## src/rtl/xgmii_rx_monitor_if.sv

```systemverilog
// XGMII receive bus: 64-bit data plus one control bit per byte lane.
// The PHY side drives it through the master modport, the monitor listens on slave.
interface xgmii_rx_monitor_if;
    logic [63:0] xgmii_rxd;
    logic [7:0]  xgmii_rxc;

    modport master (output xgmii_rxd, output xgmii_rxc);
    modport slave  (input  xgmii_rxd, input  xgmii_rxc);
endinterface

```

## src/rtl/xgmii_rx_monitor.sv

```systemverilog
// XGMII RX frame monitor: tracks start/terminate framing, classifies frame length, counts good/bad frames.
// Define XGMII_RX_MONITOR_STATS_EN to build the byte_cnt / last_len statistics logic.
module xgmii_rx_monitor #(
    parameter int MIN_LEN = 64,
    parameter int MAX_LEN = 1518
) (
    input  logic                  clk156,
    input  logic                  sys_rst,
    xgmii_rx_monitor_if.slave     xgmii,
    input  logic                  clr,
    output logic                  in_frame,
    output logic                  frame_done,
    output logic                  frame_ok,
    output logic [31:0]           good_cnt,
    output logic [31:0]           bad_cnt,
    output logic [47:0]           byte_cnt,
    output logic [15:0]           last_len
);

    localparam logic [0:0] ST_IDLE  = 1'b0;
    localparam logic [0:0] ST_FRAME = 1'b1;

    localparam logic [15:0] MIN_L = 16'(MIN_LEN);
    localparam logic [15:0] MAX_L = 16'(MAX_LEN);

    logic [63:0] rxd_q;
    logic [7:0]  rxc_q;
    logic [0:0]  state_q, state_d;
    logic [15:0] len_q, len_d;
    logic        frame_done_q, frame_done_d;
    logic        frame_ok_q, frame_ok_d;
    logic [31:0] good_cnt_q, good_cnt_d;
    logic [31:0] bad_cnt_q, bad_cnt_d;

    logic        is_start;
    logic [2:0]  lane_idx;
    logic [7:0]  lane_byte;
    logic [16:0] sum_data, sum_term;
    logic [15:0] len_plus8, len_term;
    logic        end_evt;
    logic        end_fd;
    logic        end_good;
    logic [15:0] end_len;

    always_ff @(posedge clk156 or posedge sys_rst) begin
        if (sys_rst) begin
            rxd_q <= 64'h0707070707070707;
            rxc_q <= 8'hFF;
        end else begin
            rxd_q <= xgmii.xgmii_rxd;
            rxc_q <= xgmii.xgmii_rxc;
        end
    end

    assign is_start = (rxc_q == 8'h01) && (rxd_q[7:0] == 8'hFB);

    // The lowest flagged lane decides how the frame ends.
    always_comb begin
        lane_idx = 3'd0;
        for (int i = 7; i >= 0; i--) begin
            if (rxc_q[i]) lane_idx = 3'(i);
        end
    end

    assign lane_byte = rxd_q[{lane_idx, 3'b000} +: 8];

    assign sum_data  = {1'b0, len_q} + 17'd8;
    assign sum_term  = {1'b0, len_q} + {14'd0, lane_idx};
    assign len_plus8 = sum_data[16] ? 16'hFFFF : sum_data[15:0];
    assign len_term  = sum_term[16] ? 16'hFFFF : sum_term[15:0];

    always_comb begin
        state_d = state_q;
        len_d   = len_q;
        end_evt = 1'b0;
        end_fd  = 1'b0;
        end_len = len_q;
        case (state_q)
            ST_IDLE: begin
                if (is_start) begin
                    state_d = ST_FRAME;
                    len_d   = 16'd0;
                end
            end
            default: begin
                if (is_start) begin
                    // A new start aborts the current frame and opens the next one.
                    end_evt = 1'b1;
                    len_d   = 16'd0;
                end else if (rxc_q == 8'h00) begin
                    len_d = len_plus8;
                end else begin
                    end_evt = 1'b1;
                    state_d = ST_IDLE;
                    len_d   = 16'd0;
                    if (lane_byte == 8'hFD) begin
                        end_fd  = 1'b1;
                        end_len = len_term;
                    end
                end
            end
        endcase
    end

    assign end_good = end_fd && (end_len >= MIN_L) && (end_len <= MAX_L);

    always_comb begin
        frame_done_d = end_evt;
        frame_ok_d   = end_evt ? end_good : frame_ok_q;
        good_cnt_d   = good_cnt_q + 32'(end_evt && end_good);
        bad_cnt_d    = bad_cnt_q + 32'(end_evt && !end_good);
        if (clr) begin
            good_cnt_d = 32'd0;
            bad_cnt_d  = 32'd0;
        end
    end

    always_ff @(posedge clk156 or posedge sys_rst) begin
        if (sys_rst) begin
            state_q      <= ST_IDLE;
            len_q        <= 16'd0;
            frame_done_q <= 1'b0;
            frame_ok_q   <= 1'b0;
            good_cnt_q   <= 32'd0;
            bad_cnt_q    <= 32'd0;
        end else begin
            state_q      <= state_d;
            len_q        <= len_d;
            frame_done_q <= frame_done_d;
            frame_ok_q   <= frame_ok_d;
            good_cnt_q   <= good_cnt_d;
            bad_cnt_q    <= bad_cnt_d;
        end
    end

`ifdef XGMII_RX_MONITOR_STATS_EN
    logic [47:0] byte_cnt_q, byte_cnt_d;
    logic [15:0] last_len_q, last_len_d;

    always_comb begin
        last_len_d = end_evt ? end_len : last_len_q;
        byte_cnt_d = byte_cnt_q + ((end_evt && end_good) ? {32'd0, end_len} : 48'd0);
        if (clr) byte_cnt_d = 48'd0;
    end

    always_ff @(posedge clk156 or posedge sys_rst) begin
        if (sys_rst) begin
            byte_cnt_q <= 48'd0;
            last_len_q <= 16'd0;
        end else begin
            byte_cnt_q <= byte_cnt_d;
            last_len_q <= last_len_d;
        end
    end

    assign byte_cnt = byte_cnt_q;
    assign last_len = last_len_q;
`else
    assign byte_cnt = 48'd0;
    assign last_len = 16'd0;
`endif

    assign in_frame   = (state_q == ST_FRAME);
    assign frame_done = frame_done_q;
    assign frame_ok   = frame_ok_q;
    assign good_cnt   = good_cnt_q;
    assign bad_cnt    = bad_cnt_q;

endmodule

```

## src/flat_wrapper.sv

```systemverilog
// flat-port wrapper written by rule: the top's interface ports become plain ports
module xgmii_rx_monitor_flat 
#(
    parameter int MIN_LEN = 64,
    parameter int MAX_LEN = 1518
)
  (clk156, sys_rst, clr, in_frame, frame_done, frame_ok, good_cnt, bad_cnt, byte_cnt, last_len, xgmii_xgmii_rxd, xgmii_xgmii_rxc);
  xgmii_rx_monitor_if xgmii_i ();
  input  logic clk156;
  input  logic sys_rst;
  input  logic clr;
  output logic in_frame;
  output logic frame_done;
  output logic frame_ok;
  output logic [31:0] good_cnt;
  output logic [31:0] bad_cnt;
  output logic [47:0] byte_cnt;
  output logic [15:0] last_len;
  input wire logic [$bits(xgmii_i.xgmii_rxd)-1:0] xgmii_xgmii_rxd;
  input wire logic [$bits(xgmii_i.xgmii_rxc)-1:0] xgmii_xgmii_rxc;
  assign xgmii_i.xgmii_rxd = xgmii_xgmii_rxd;
  assign xgmii_i.xgmii_rxc = xgmii_xgmii_rxc;
  xgmii_rx_monitor #(.MIN_LEN(MIN_LEN), .MAX_LEN(MAX_LEN)) u_core (.clk156(clk156), .sys_rst(sys_rst), .xgmii(xgmii_i), .clr(clr), .in_frame(in_frame), .frame_done(frame_done), .frame_ok(frame_ok), .good_cnt(good_cnt), .bad_cnt(bad_cnt), .byte_cnt(byte_cnt), .last_len(last_len));
endmodule
```

## config.mk

```make
export PLATFORM = asap7
export DESIGN_NAME = xgmii_rx_monitor_flat
export DESIGN_NICKNAME = d
export VERILOG_FILES = /design/src/rtl/xgmii_rx_monitor_if.sv /design/src/rtl/xgmii_rx_monitor.sv /design/src/flat_wrapper.sv
export SDC_FILE = /design/constraint.sdc
export NUM_CORES = 1
export LEC_CHECK = 0
export ABC_AREA = 1
export BUFFER_PORTS_ARGS = -buffer_cell BUFx2_ASAP7_75t_R
export CORE_AREA = 1 1 16.9 17.1
export CORNER = BC
export DETAILED_ROUTE_END_ITERATION = 7
export DIE_AREA = 0 0 17.9 18.1
export MAX_ROUTING_LAYER = M5
export PLACE_DENSITY = 0.83
export SLEW_MARGIN = 40
export SYNTH_ARGS = -nofsm -noshare
export SYNTH_HDL_FRONTEND = slang
export SYNTH_SLANG_ARGS = --single-unit
```

## constraint.sdc

```tcl
# times in ps, capacitances in fF
create_clock -name clk156 -period 530 [get_ports clk156]
set_clock_uncertainty 5 [all_clocks]
set_input_delay 79.5 -clock clk156 [delete_from_list [all_inputs] [get_ports clk156]]
set_output_delay 79.5 -clock clk156 [all_outputs]
set_load 10 [all_outputs]
```

==> results of run 1 <==
## cell usage in the layout, fill, tap and decap left out, types with 9 or more instances in the layout
master       synthesis  routed
OA21x2              31      31
AND4x1              10      10
NAND2x1             98      98
AND3x1              58      58
AND2x2              24      24
NOR3x1               9       9
AOI21x1             51      51
NOR2x2              17      17
BUFx10               0      16
INVx1              146     145
DFFASRHQNx1        153     153
TIELOx1              1      64
NAND2x2             11      11
OAI21x1             50      50
NOR2x1              94      94
BUFx2               74     141
AO21x1              25      25
NAND3x1             24      24
TIEHIx1              1     153
## flip-flops by register name (all words and copies together), names as in the netlist
name,cells
u_core.len_q,14
u_core.good_cnt,32
u_core.frame_done,1
u_core.bad_cnt,32
u_core.in_frame,1
u_core.rxd_q,64
u_core.frame_ok,1
u_core.rxc_q,8
## layout make-up
class	count	area share (%)
tie	217	6.201
timing repair buffer	145	7.286
multi-input combinational	542	36.98
clock buffer	18	2.315
sequential	153	37.89
tap	118	2.248
inverter	150	4.343
clock inverter	14	2.743
## power by group through the flow
stage / clock, mW / combinational, mW / sequential [mW]
floorplan: 0 / 0.0915 / 0.310
global placement: 0 / 0.0969 / 0.309
detailed placement: 0 / 0.0992 / 0.309
CTS: 0.440 / 0.0995 / 0.302
global route: 0.454 / 0.105 / 0.302
finish: 0.436 / 0.101 / 0.302
## worst paths after layout
path,to
worst max-delay path,u_core.good_cnt[26]
worst min-delay path,u_core.rxd_q[28]
worst max register to register,u_core.good_cnt[26]
worst min register to register,u_core.good_cnt[26]
max in group asynchronous,u_core.rxc_q[2]
min in group asynchronous,u_core.rxd_q[36]
## stage by stage
step | instance area (um^2) | total power, mW
final | 153.1 | 0.8382
after global routing | 153.1 | 0.8612
after CTS | 153.1 | 0.8412
after detailed placement | 145.3 | 0.4080
after global placement | 144.7 | 0.4056
after floorplan | 136.3 | 0.4012
## kinds of logic (layout without fill, tap and decap cells)
logic type | after synthesis | count (layout) | synth area share (%)
DFF | 153 | 153 | 45.69
other | 2 | 217 | 0.06892
AOI/OAI and AO/OA | 168 | 168 | 14.78
buffers and inverters | 226 | 327 | 9.649
xor gates and xnor gates | 8 | 8 | 1.022
and+or+nand+nor | 366 | 366 | 28.78
## per-layer routing
layer  wire (um)  vias up  part of all wire, %  global-route usage [%]
M6             0        0                    0                       -
M2           842     4767                   33                   21.26
M1             -     3277                    -                       -
M7             0        -                    0                       -
M4           283      184                   11                   3.119
M5           162        0                  6.3                   3.690
M3          1279      685                   50                   20.26
## critical path: stages (launching register included)
cell         delay (ps)
DFFASRHQNx1          61
NAND2x2              22
NAND2x2               9
AOI21x1              42
AOI21x1              15
NAND2x1              13
AOI21x1              17
OAI21x1              41
NOR2x2               23
NAND3x1              16
AOI21x1              20
NOR2x1               12
NOR2x1               11
NAND2x1              14
NOR2x1               31
NAND2x2              27
NOR2x2               15
NAND2x1              17
NOR2x2               15
NAND2x2              14
NAND2x1               9
AOI21x1              12
==> results.md, run 1 <==
- Vias in the first global route: 8493
- Status: finished clean
- Ports: 206
- Cts repair resizes: 0
- DR WL/cell: 1.892 um
- IO buf count: 141
- Post-placement cell count: 1325
- Slew @ Worst Pin: 144.2 ps
- Total grt overflow: 0
- Area delta synth->final: 20.60%
- Pwr per Cell Area: 5476 nW/um^2
- Worst slack at placement: 55.46 ps
- CTS tree: built
- First-pass GRT wire length: 4.127 mm
- Root buf cell: BUFx4
- Final setup fails: 0
- Chip Height: 18.10 um
- Register Area: 58.00 um^2
- Internal: 0.5333 mW
- Fillers: 1233
- Post-Layout Cell Count: 1357
- Antenna Violating Nets Remaining: 0
- Worst hold margin: 4.082 ps
- CP max FO: 10
- Drt first-iter violations: 274
- Mapped Area: 126.9 um^2
- CORE AREA: 252.0 um^2
- R2r setup slk: 36 ps
- Pin count of the biggest net entering global routing: 78
- Syn Area/Cell: 0.1375 um^2
- Pre-Repair DR Iteration Count: 4
- Synth top area cells: DFFASRHQNx1 (46%), NAND2x1 (6.8%), NOR2x1 (6.5%), INVx1 (5.0%), AOI21x1 (4.7%)
- Die W: 17.90 um
- Final Slew Violations: 0
- Sw Pwr: 0.3048 mW
- Longest Clk Path Bufs: 2
- Post-Route Utilization: 60.73%
- Max Freq: 2024 MHz
- Layout cell share with drive strength beyond 1: 22.36%
- Via count: 8913
- VDD IR max: 2680 uV
- CP Capture Type: register
- Fin. Hold Viols: 0
- HP Start: xgmii_xgmii_rxd[28]
- MaxCap Viol Count: 0
- Register clock-pin slew on the reported worst setup and hold paths: 17 ps
- Seq pwr share: 36.0%
- Asr flop ratio synth: 100.0%
- Worst r2r src: u_core.rxc_q[6]
- Critical path type: register to register
- Crit start category: register
- Sw Share: 36.37%
- R2R depth: 21
- H-tree depth: 4
- Vias per cell: 6.568
- Leak pwr: 69.99 nW
- Final Cycle Share: 93.23%
- Std-Cell Rows: 59
- Min-Delay Path Class: primary input to register
- Combinational group share of total power: 12.0%
- Final #Nets: 1301
- Final worst slack: 35.87 ps
- Synth top area share: 45.69%
- Area leader, netlist: DFFASRHQNx1
- Worst skew pair latency: 67 ps
- Ys flop type: DFFASRHQNx1
- Num CTS Buffers: 17
- Warnings, synthesis: 1
- Total Routed Length: 2.567 mm
- Minimum clock period: 494.1 ps
- Clock sink count: 153
- Post-synth cell types: 32
- Gr usage total: 12.83%
- Most frequent cell after synthesis: DFFASRHQNx1
- CTS Hold Bufs: 0
- Most frequent cells after synthesis: DFFASRHQNx1 (153), INVx1 (146), NAND2x1 (98)
- Clock power share: 52.0%
- Number of diodes: 0
- Slew HR: 54.94%
- Post-CTS setup buffers: 0
- Critical Path Source: u_core.rxc_q[6]
- Hold Path Depth: 1
- Cells after Synth: 923
- Area of the multi-input gates: 56.60 um^2
- Total die area: 324.0 um^2
- Crit path arrival time: 536 ps
- FF+latch count, synth: 153
- Setup TNS: 0 ps
- Worst EP required: 572 ps
- Initial core utilization: 50.36%
- RSZ-0062 raised after global routing: no
- GPL Wtd Cong: 0.6346
- Seq/Total Area, Yosys: 45.69%
- # DRC: 0
- Dpl hpwl: 1.984 mm
(Power assumes the default switching activity.)
==> run 2: changes to the inputs <==
ABC_AREA = not set   (was 1)
CORE_AREA = 1 1 16.5 16.7   (was 1 1 16.9 17.1)
DIE_AREA = 0 0 17.5 17.7   (was 0 0 17.9 18.1)
PLACE_DENSITY = 0.74   (was 0.83)
==> run 2 against run 1 <==
Global-route usage down 0.97 points. Core utilization down 0.61 points. Maximum frequency up 10%. Synthesized area down 7.3%. First-iteration DRC count down 47%. Setup slack better by 46 ps. Largest cell class unchanged. Highest routed layer unchanged.
==> results.md, run 2 <==
- Ports: 206 (unchanged)
- Minimum clock period: 447.8 ps (was 494.1 ps)
- Slew @ Worst Pin: 182.2 ps (was 144.2 ps)
- Initial core utilization: 49.51% (was 50.36%)
- Post-synthesis adder-cell area fraction: 0% (unchanged)
- VDD IR max: 3335 uV (was 2680 uV)
- # DRC: 0 (unchanged)
- Max Freq: 2233 MHz (was 2024 MHz)
- Worst hold margin: 4.019 ps (was 4.082 ps)
- Slowest library cell on the worst path: DFFASRHQNx1 (unchanged)
- Die W: 17.50 um (was 17.90 um)
- Reg with most FFs: u_core.rxd_q (unchanged)
- GPL Wtd Cong: 0.6237 (was 0.6346)
- Most frequent cells after synthesis: DFFASRHQNx1 (153), INVx1 (114), BUFx2 (84) (was DFFASRHQNx1 (153), INVx1 (146), NAND2x1 (98))
- Seq/Total Area, Yosys: 49.29% (was 45.69%)
- Cts repair resizes: 0 (unchanged)
- Mapped Area: 117.7 um^2 (was 126.9 um^2)
- Min-Delay Path Class: primary input to register (unchanged)
- Fin. Hold Viols: 0 (unchanged)
- Area of the multi-input gates: 47.66 um^2 (was 56.60 um^2)
- Total die area: 309.8 um^2 (was 324.0 um^2)
- Post-CTS setup buffers: 0 (unchanged)
- Area leader, netlist: DFFASRHQNx1 (unchanged)
- Crit start category: register (unchanged)
- Longest Clk Path Bufs: 2 (unchanged)
- Most frequent cells in the layout: DFFASRHQNx1 (153), TIEHIx1 (153), BUFx2 (141) (was DFFASRHQNx1 (153), TIEHIx1 (153), INVx1 (145))
- Critical Path Source: u_core.rxc_q[5] (was u_core.rxc_q[6])
- M4 wire len: 249 um (was 283 um)
- Std-Cell Rows: 57 (was 59)
- Vias in the first global route: 7560 (was 8493)
- Setup TNS: 0 ps (unchanged)
- Final #Nets: 1157 (was 1301)
- Buf/Inv on CP: 0 (unchanged)
- Final Slew Violations: 0 (unchanged)
- Largest family of logic cells by synthesized area: simple AND/OR/NAND/NOR gates (unchanged)
- Worst skew pair latency: 67 ps (about the same)
- Simple-gate share of the synthesized area: 21.51% (was 28.78%)
- Leak pwr: 66.34 nW (was 69.99 nW)
- Slew HR: 43.08% (was 54.94%)
- FF+latch count, synth: 153 (unchanged)
- Crit path max-delay family: simple AND/OR/NAND/NOR gates (unchanged)
- Area delta synth->final: 21.44% (was 20.60%)
- Vias per cell: 6.686 (was 6.568)
- Register Area: 58.00 um^2 (unchanged)
- RSZ-0062 raised after global routing: no (unchanged)
- Final Cycle Share: 84.49% (was 93.23%)
- Crit path arrival time: 493 ps (was 536 ps)
- HP Start: xgmii_xgmii_rxd[41] (was xgmii_xgmii_rxd[28])
- H-tree depth: 4 (unchanged)
- Most frequent cell after synthesis: DFFASRHQNx1 (unchanged)
- Gr usage total: 11.86% (was 12.83%)
- CTS Hold Bufs: 0 (unchanged)
- Worst EP required: 575 ps (was 572 ps)
- Fillers: 1202 (was 1233)
- Total Routed Length: 2.328 mm (was 2.567 mm)
- Asr flop ratio synth: 100.0% (unchanged)
- Synth top area cells: DFFASRHQNx1 (49%), BUFx2 (5.2%), INVx1 (4.2%), XNOR2x2 (4.2%), OR4x1 (3.6%) (was DFFASRHQNx1 (46%), NAND2x1 (6.8%), NOR2x1 (6.5%), INVx1 (5.0%), AOI21x1 (4.7%))
- Final worst slack: 82.19 ps (was 35.87 ps)
- Worst-path cell chain: AND4x1 > OR4x1 > OR3x1 > AND3x1 > OA33x2 > OA211x2 > OR4x1 > OA31x2 > OA211x2 > NOR2x1 > AND3x1 > OA21x2 (was NAND2x2 > NAND2x2 > AOI21x1 > AOI21x1 > NAND2x1 > AOI21x1 > OAI21x1 > NOR2x2 > NAND3x1 > AOI21x1 > NOR2x1 > NOR2x1 > NAND2x1 > NOR2x1 > NAND2x2 > NOR2x2 > NAND2x1 > NOR2x2 > NAND2x2 > NAND2x1 > AOI21x1)
- Worst slack at placement: 90.97 ps (was 55.46 ps)
- Ys flop type: DFFASRHQNx1 (unchanged)
- Pre-Repair DR Iteration Count: 4 (unchanged)
- CTS tree: built (unchanged)
- Crit path largest cell delay: 53 ps (was 61 ps)
- Dpl hpwl: 1.766 mm (was 1.984 mm)
- Num CTS Buffers: 17 (unchanged)
- Critical path type: register to register (unchanged)
- Antenna Violating Nets Remaining: 0 (unchanged)
- Via count: 8083 (was 8913)
- Syn Area/Cell: 0.1488 um^2 (was 0.1375 um^2)
- Warnings, synthesis: 1 (unchanged)
- Pwr per Cell Area: 5906 nW/um^2 (was 5476 nW/um^2)
- WL M3: 1.175 mm (was 1.279 mm)
- XOR/XNOR Fraction of Synth Area: 4.225% (was 1.022%)
- Clock sink count: 153 (unchanged)
- Chip Height: 17.70 um (was 18.10 um)
- Total grt overflow: 0 (unchanged)
- First-pass GRT wire length: 3.693 mm (was 4.127 mm)
- Status: finished clean (unchanged)
- DR WL/cell: 1.926 um (was 1.892 um)
- M2 Wirelength: 802 um (was 842 um)
- Max FFs per register: 64 (unchanged)
- CORE AREA: 237.7 um^2 (was 252.0 um^2)
- Layout cell share with drive strength beyond 1: 28.95% (was 22.36%)
- Drt first-iter violations: 145 (was 274)
- Register clock-pin slew on the reported worst setup and hold paths: 18 ps (was 17 ps)
- Compound-Gate Fraction of Synth Area: 14.77% (was 14.78%)
- CP max FO: 10 (unchanged)
- Synth top area share: 49.29% (was 45.69%)
- Final setup fails: 0 (unchanged)
- CP Capture Type: register (unchanged)
- Cells after Synth: 791 (was 923)
- Pin count of the biggest net entering global routing: 73 (was 78)
- Worst r2r src: u_core.rxc_q[5] (was u_core.rxc_q[6])
- IO buf count: 141 (unchanged)
- MaxCap Viol Count: 0 (unchanged)
- Root buf cell: BUFx4 (unchanged)
- Post-synth cell types: 42 (was 32)
- Number of diodes: 0 (unchanged)
## run 2: layer usage
metal	track usage [%]	part of all wire [%]	vias to the layer above
M7	-	0	-
M6	-	0	0
M5	3.011	4.3	0
M4	3.248	11	133
M3	18.65	50	573
M2	19.78	34	4365
M1	-	-	3012
## run 2: worst reg2reg max path, stage delays in order, from the launching register on
cell and delay [ps]:
DFFASRHQNx1 53, AND4x1 28, OR4x1 38, OR3x1 28, AND3x1 29, OA33x2 45
OA211x2 32, OR4x1 24, OA31x2 20, OA211x2 37, NOR2x1 38, AND3x1 35
OA21x2 19
## run 2: area by class of cell
type                            count  share of cell area, %
Sequential cell                   153                  40.59
Multi-Input combinational cell    432                  33.35
Timing Repair Buffer              146                  8.030
Tie cell                          217                  6.642
Inverter                          115                  3.551
Clock inverter                     15                  3.153
Clock buffer                       17                  2.357
Tap cell                          114                  2.326
## run 2: where the power goes
group / switching [mW] / total (mW) / internal (mW)
logic: 0.0715 / 0.0895 / 0.0180
clock network: 0.240 / 0.455 / 0.216
registers: 0.00445 / 0.299 / 0.295
total: 0.316 / 0.844 / 0.528
## run 2: cell families after synthesis
| group | after synthesis |
|---|---|
| flops | 153 |
| simple gates | 263 |
| buf+inv | 204 |
| compound gates | 138 |
| xor+xnor | 31 |
| other cells | 2 |
## run 2: worst paths after layout
| path | end | slack, ps | cells past startpoint |
|---|---|---|---|
| hold / removal | u_core.rxd_q[41] | 4 | 1 |
| hold reg to reg | u_core.bad_cnt[30] | 38 | 1 |
| min in group asynchronous | u_core.rxd_q[36] | 6 | 2 |
| setup reg to reg | u_core.bad_cnt[13] | 82 | 12 |
| setup / recovery | u_core.bad_cnt[13] | 82 | 12 |
| max in group asynchronous | u_core.rxd_q[17] | 396 | 5 |
## run 2: metrics by stage
step | power, mW | area (um^2) | std cells | util (%)
final | 0.8440 | 142.9 | 1209 | 60.12
after global routing | 0.8655 | 142.9 | 1209 | 60.12
after CTS | 0.8469 | 142.9 | 1209 | 60.12
after detailed placement | 0.3949 | 135.0 | 1177 | 56.81
after global placement | 0.3919 | 134.1 | 1174 | 56.40
after floorplan | 0.3878 | 127.1 | 1006 | -
==> run 3: changes to the inputs <==
clock period = 380 ps   (was 530 ps; I/O delays follow)
==> run 3 against run 2 <==
The flow now finishes with violations (setup timing). Power increased by 44%. Hold slack improved by 4.0 ps. Cell count increased by 19%.
==> results.md, run 3 (synthesized netlist as in run 2, its figures left out) <==
- Pin count of the biggest net entering global routing: 77 (was 73)
- Final #Nets: 1387 (was 1157)
- Gr usage total: 13.54% (was 11.86%)
- VDD IR max: 3392 uV (was 3335 uV)
- Total die area: 309.8 um^2 (unchanged)
- Pre-Repair DR Iteration Count: 4 (unchanged)
- First-pass GRT wire length: 4.251 mm (was 3.693 mm)
- Worst EP required: 423 ps (was 575 ps)
- Via count: 9205 (was 8083)
- CTS tree: built (unchanged)
- Slew @ Worst Pin: 202.3 ps (was 182.2 ps)
- Num CTS Buffers: 17 (unchanged)
- Area delta synth->final: 37.48% (was 21.44%)
- Number of diodes: 0 (unchanged)
- Leak pwr: 84.21 nW (was 66.34 nW)
- M2 Usage GRT: 22.62% (was 19.78%)
- Failing checks: setup timing
- GPL Wtd Cong: 0.6213 (was 0.6237)
- Max FFs per register: 64 (unchanged)
- Register Area: 58.00 um^2 (unchanged)
- Total Routed Length: 2.693 mm (was 2.328 mm)
- Area of the multi-input gates: 48.70 um^2 (was 47.66 um^2)
- Most frequent cells in the layout: BUFx2 (285), DFFASRHQNx1 (153), TIEHIx1 (153) (was DFFASRHQNx1 (153), TIEHIx1 (153), BUFx2 (141))
- Total grt overflow: 0 (unchanged)
- CP Capture Type: register (unchanged)
- Ports: 206 (unchanged)
- Layout cell share with drive strength beyond 1: 42.34% (was 28.95%)
- Worst slack at placement: -12.00 ps (was 90.97 ps)
- M3 usage in global routing: 22.45% (was 18.65%)
- Register clock-pin slew on the reported worst setup and hold paths: 17 ps (was 18 ps)
- Seq pwr share: 34.3% (was 35.4%)
- Reg with most FFs: u_core.rxd_q (unchanged)
- M4 usage: 3.031% (was 3.248%)
- Sw Pwr: 0.4470 mW (was 0.3158 mW)
- Vias in the first global route: 8824 (was 7560)
- Internal: 0.7675 mW (was 0.5282 mW)
- Combinational group share of total power: 14.0% (was 10.6%)
- Dpl hpwl: 1.821 mm (was 1.766 mm)
- Final Slew Violations: 0 (unchanged)
- Crit path arrival time: 435 ps (was 493 ps)
- Worst hold margin: 8.017 ps (was 4.019 ps)
- MaxCap Viol Count: 0 (unchanged)
- CP max FO: 6 (was 10)
- RSZ-0062 raised after global routing: yes (was no)
- Clock sink count: 153 (unchanged)
- Commonest non-fill, non-tap cell in the layout: BUFx2
- Fillers: 1105 (was 1202)
- Die W: 17.50 um (unchanged)
- Clock power share: 51.6% (was 53.9%)
- GRT Max-Usage Layer: M2 (unchanged)
- Final setup fails: 43 (was 0)
- Chip Height: 17.70 um (unchanged)
- Max Freq: 2550 MHz (was 2233 MHz)
- DR WL/cell: 1.871 um (was 1.926 um)
- Minimum clock period: 392.2 ps (was 447.8 ps)
- Critical path type: register to register (unchanged)
- Antenna Violating Nets Remaining: 0 (unchanged)
- Status: complete, but fails checks (was finished clean)
- Initial core utilization: 49.51% (unchanged)
- Longest Clk Path Bufs: 2 (unchanged)
- Final worst slack: -12.17 ps (was 82.19 ps)
- Final Cycle Share: 103.2% (was 84.49%)
- CORE AREA: 237.7 um^2 (unchanged)
- Sw Share: 36.80% (was 37.41%)
- Worst skew pair latency: 65 ps (was 67 ps)
- Drt first-iter violations: 251 (was 145)
- Fin. Hold Viols: 0 (unchanged)
- Pwr per Cell Area: 7508 nW/um^2 (was 5906 nW/um^2)
- Min-Delay Path Class: primary input to register (unchanged)
- Vias per cell: 6.397 (was 6.686)
- H-tree depth: 4 (unchanged)
- Crit start category: register (unchanged)
- Slew HR: 36.78% (was 43.08%)
- Std-Cell Rows: 57 (unchanged)
- # DRC: 0 (unchanged)
- IO buf count: 141 (unchanged)
- Root buf cell: BUFx4 (unchanged)
run 3: cell count changes in the layout (fill, tap and decap cells not counted), moves of 3 or more:
cell	previous run	this run
AND3x4	0	4
AND4x1	15	12
AND3x1	38	32
BUFx3	1	81
BUFx16f	3	0
BUFx6f	1	8
BUFx2	141	285
AND4x2	0	3
run 3: layer usage:
| metal | vias up | wire length, um |
|---|---|---|
| M1 | 3470 | - |
| M2 | 4960 | 900 |
| M3 | 645 | 1438 |
| M4 | 130 | 268 |
| M5 | 0 | 85 |
| M6 | 0 | 0 |
| M7 | - | 0 |
run 3: power by group through the flow:
stage	Clock [mW]	Sequential (mW)	Combinational [mW]
floorplan	0	0.428	0.112
global placement	0	0.427	0.131
detailed placement	0	0.427	0.131
CTS	0.629	0.417	0.164
global route	0.650	0.417	0.177
finish	0.627	0.417	0.170
run 3: timing repair:
action	CTS	global route
endpoints found under the hold margin	72	0
pin swaps	13	20
hold buffers	144	0
setup buffers	4	10
resized for setup	8	8
cloned	1	0
endpoints found under the setup margin	52	63
run 3: per-stage QoR:
stage	instances	TNS, ps	power (mW)	area, um^2	util, %
6_report	1439	-272.6	1.215	161.8	68.07
5_1_grt	1439	-723.7	1.244	161.8	68.07
4_1_cts	1429	-144.7	1.210	160.3	67.45
3_5_place_dp	1248	-220.7	0.5578	141.4	59.50
3_3_place_gp	1248	-91.47	0.5572	141.4	59.50
2_1_floorplan	1006	-531.1	0.5397	127.6	-
run 3: cell type report:
class / instances / share of cell area (%)
timing repair buffer: 376 / 18.38
inverter: 115 / 3.136
multi-input combinational: 432 / 30.10
tie: 217 / 5.867
tap: 114 / 2.055
clock inverter: 15 / 2.532
clock buffer: 17 / 2.082
sequential: 153 / 35.85
run 3: path summary, 6_finish.rpt:
path	from	end	slack, ps	depth (start not counted)
max	u_core.rxc_q[7]	u_core.bad_cnt[3]	-12	13
min	xgmii_xgmii_rxd[9]	u_core.rxd_q[9]	8	3
max reg2reg	u_core.rxc_q[7]	u_core.bad_cnt[3]	-12	13
min reg2reg	u_core.bad_cnt[30]	u_core.bad_cnt[30]	38	1
max in group asynchronous	sys_rst	u_core.bad_cnt[5]	244	3
min in group asynchronous	sys_rst	u_core.rxd_q[43]	13	2
run 3: critical path, cell delays in order, from the launching register on:
cell and delay (ps):
DFFASRHQNx1 47, BUFx3 17, NAND2x2 8, OA21x2 22, OR5x1 32, AND3x4 25
OA33x2 34, OA211x2 28, OR4x1 24, OA31x2 20, OA211x2 30, OR5x1 41
XNOR2x2 24, AND2x2 14
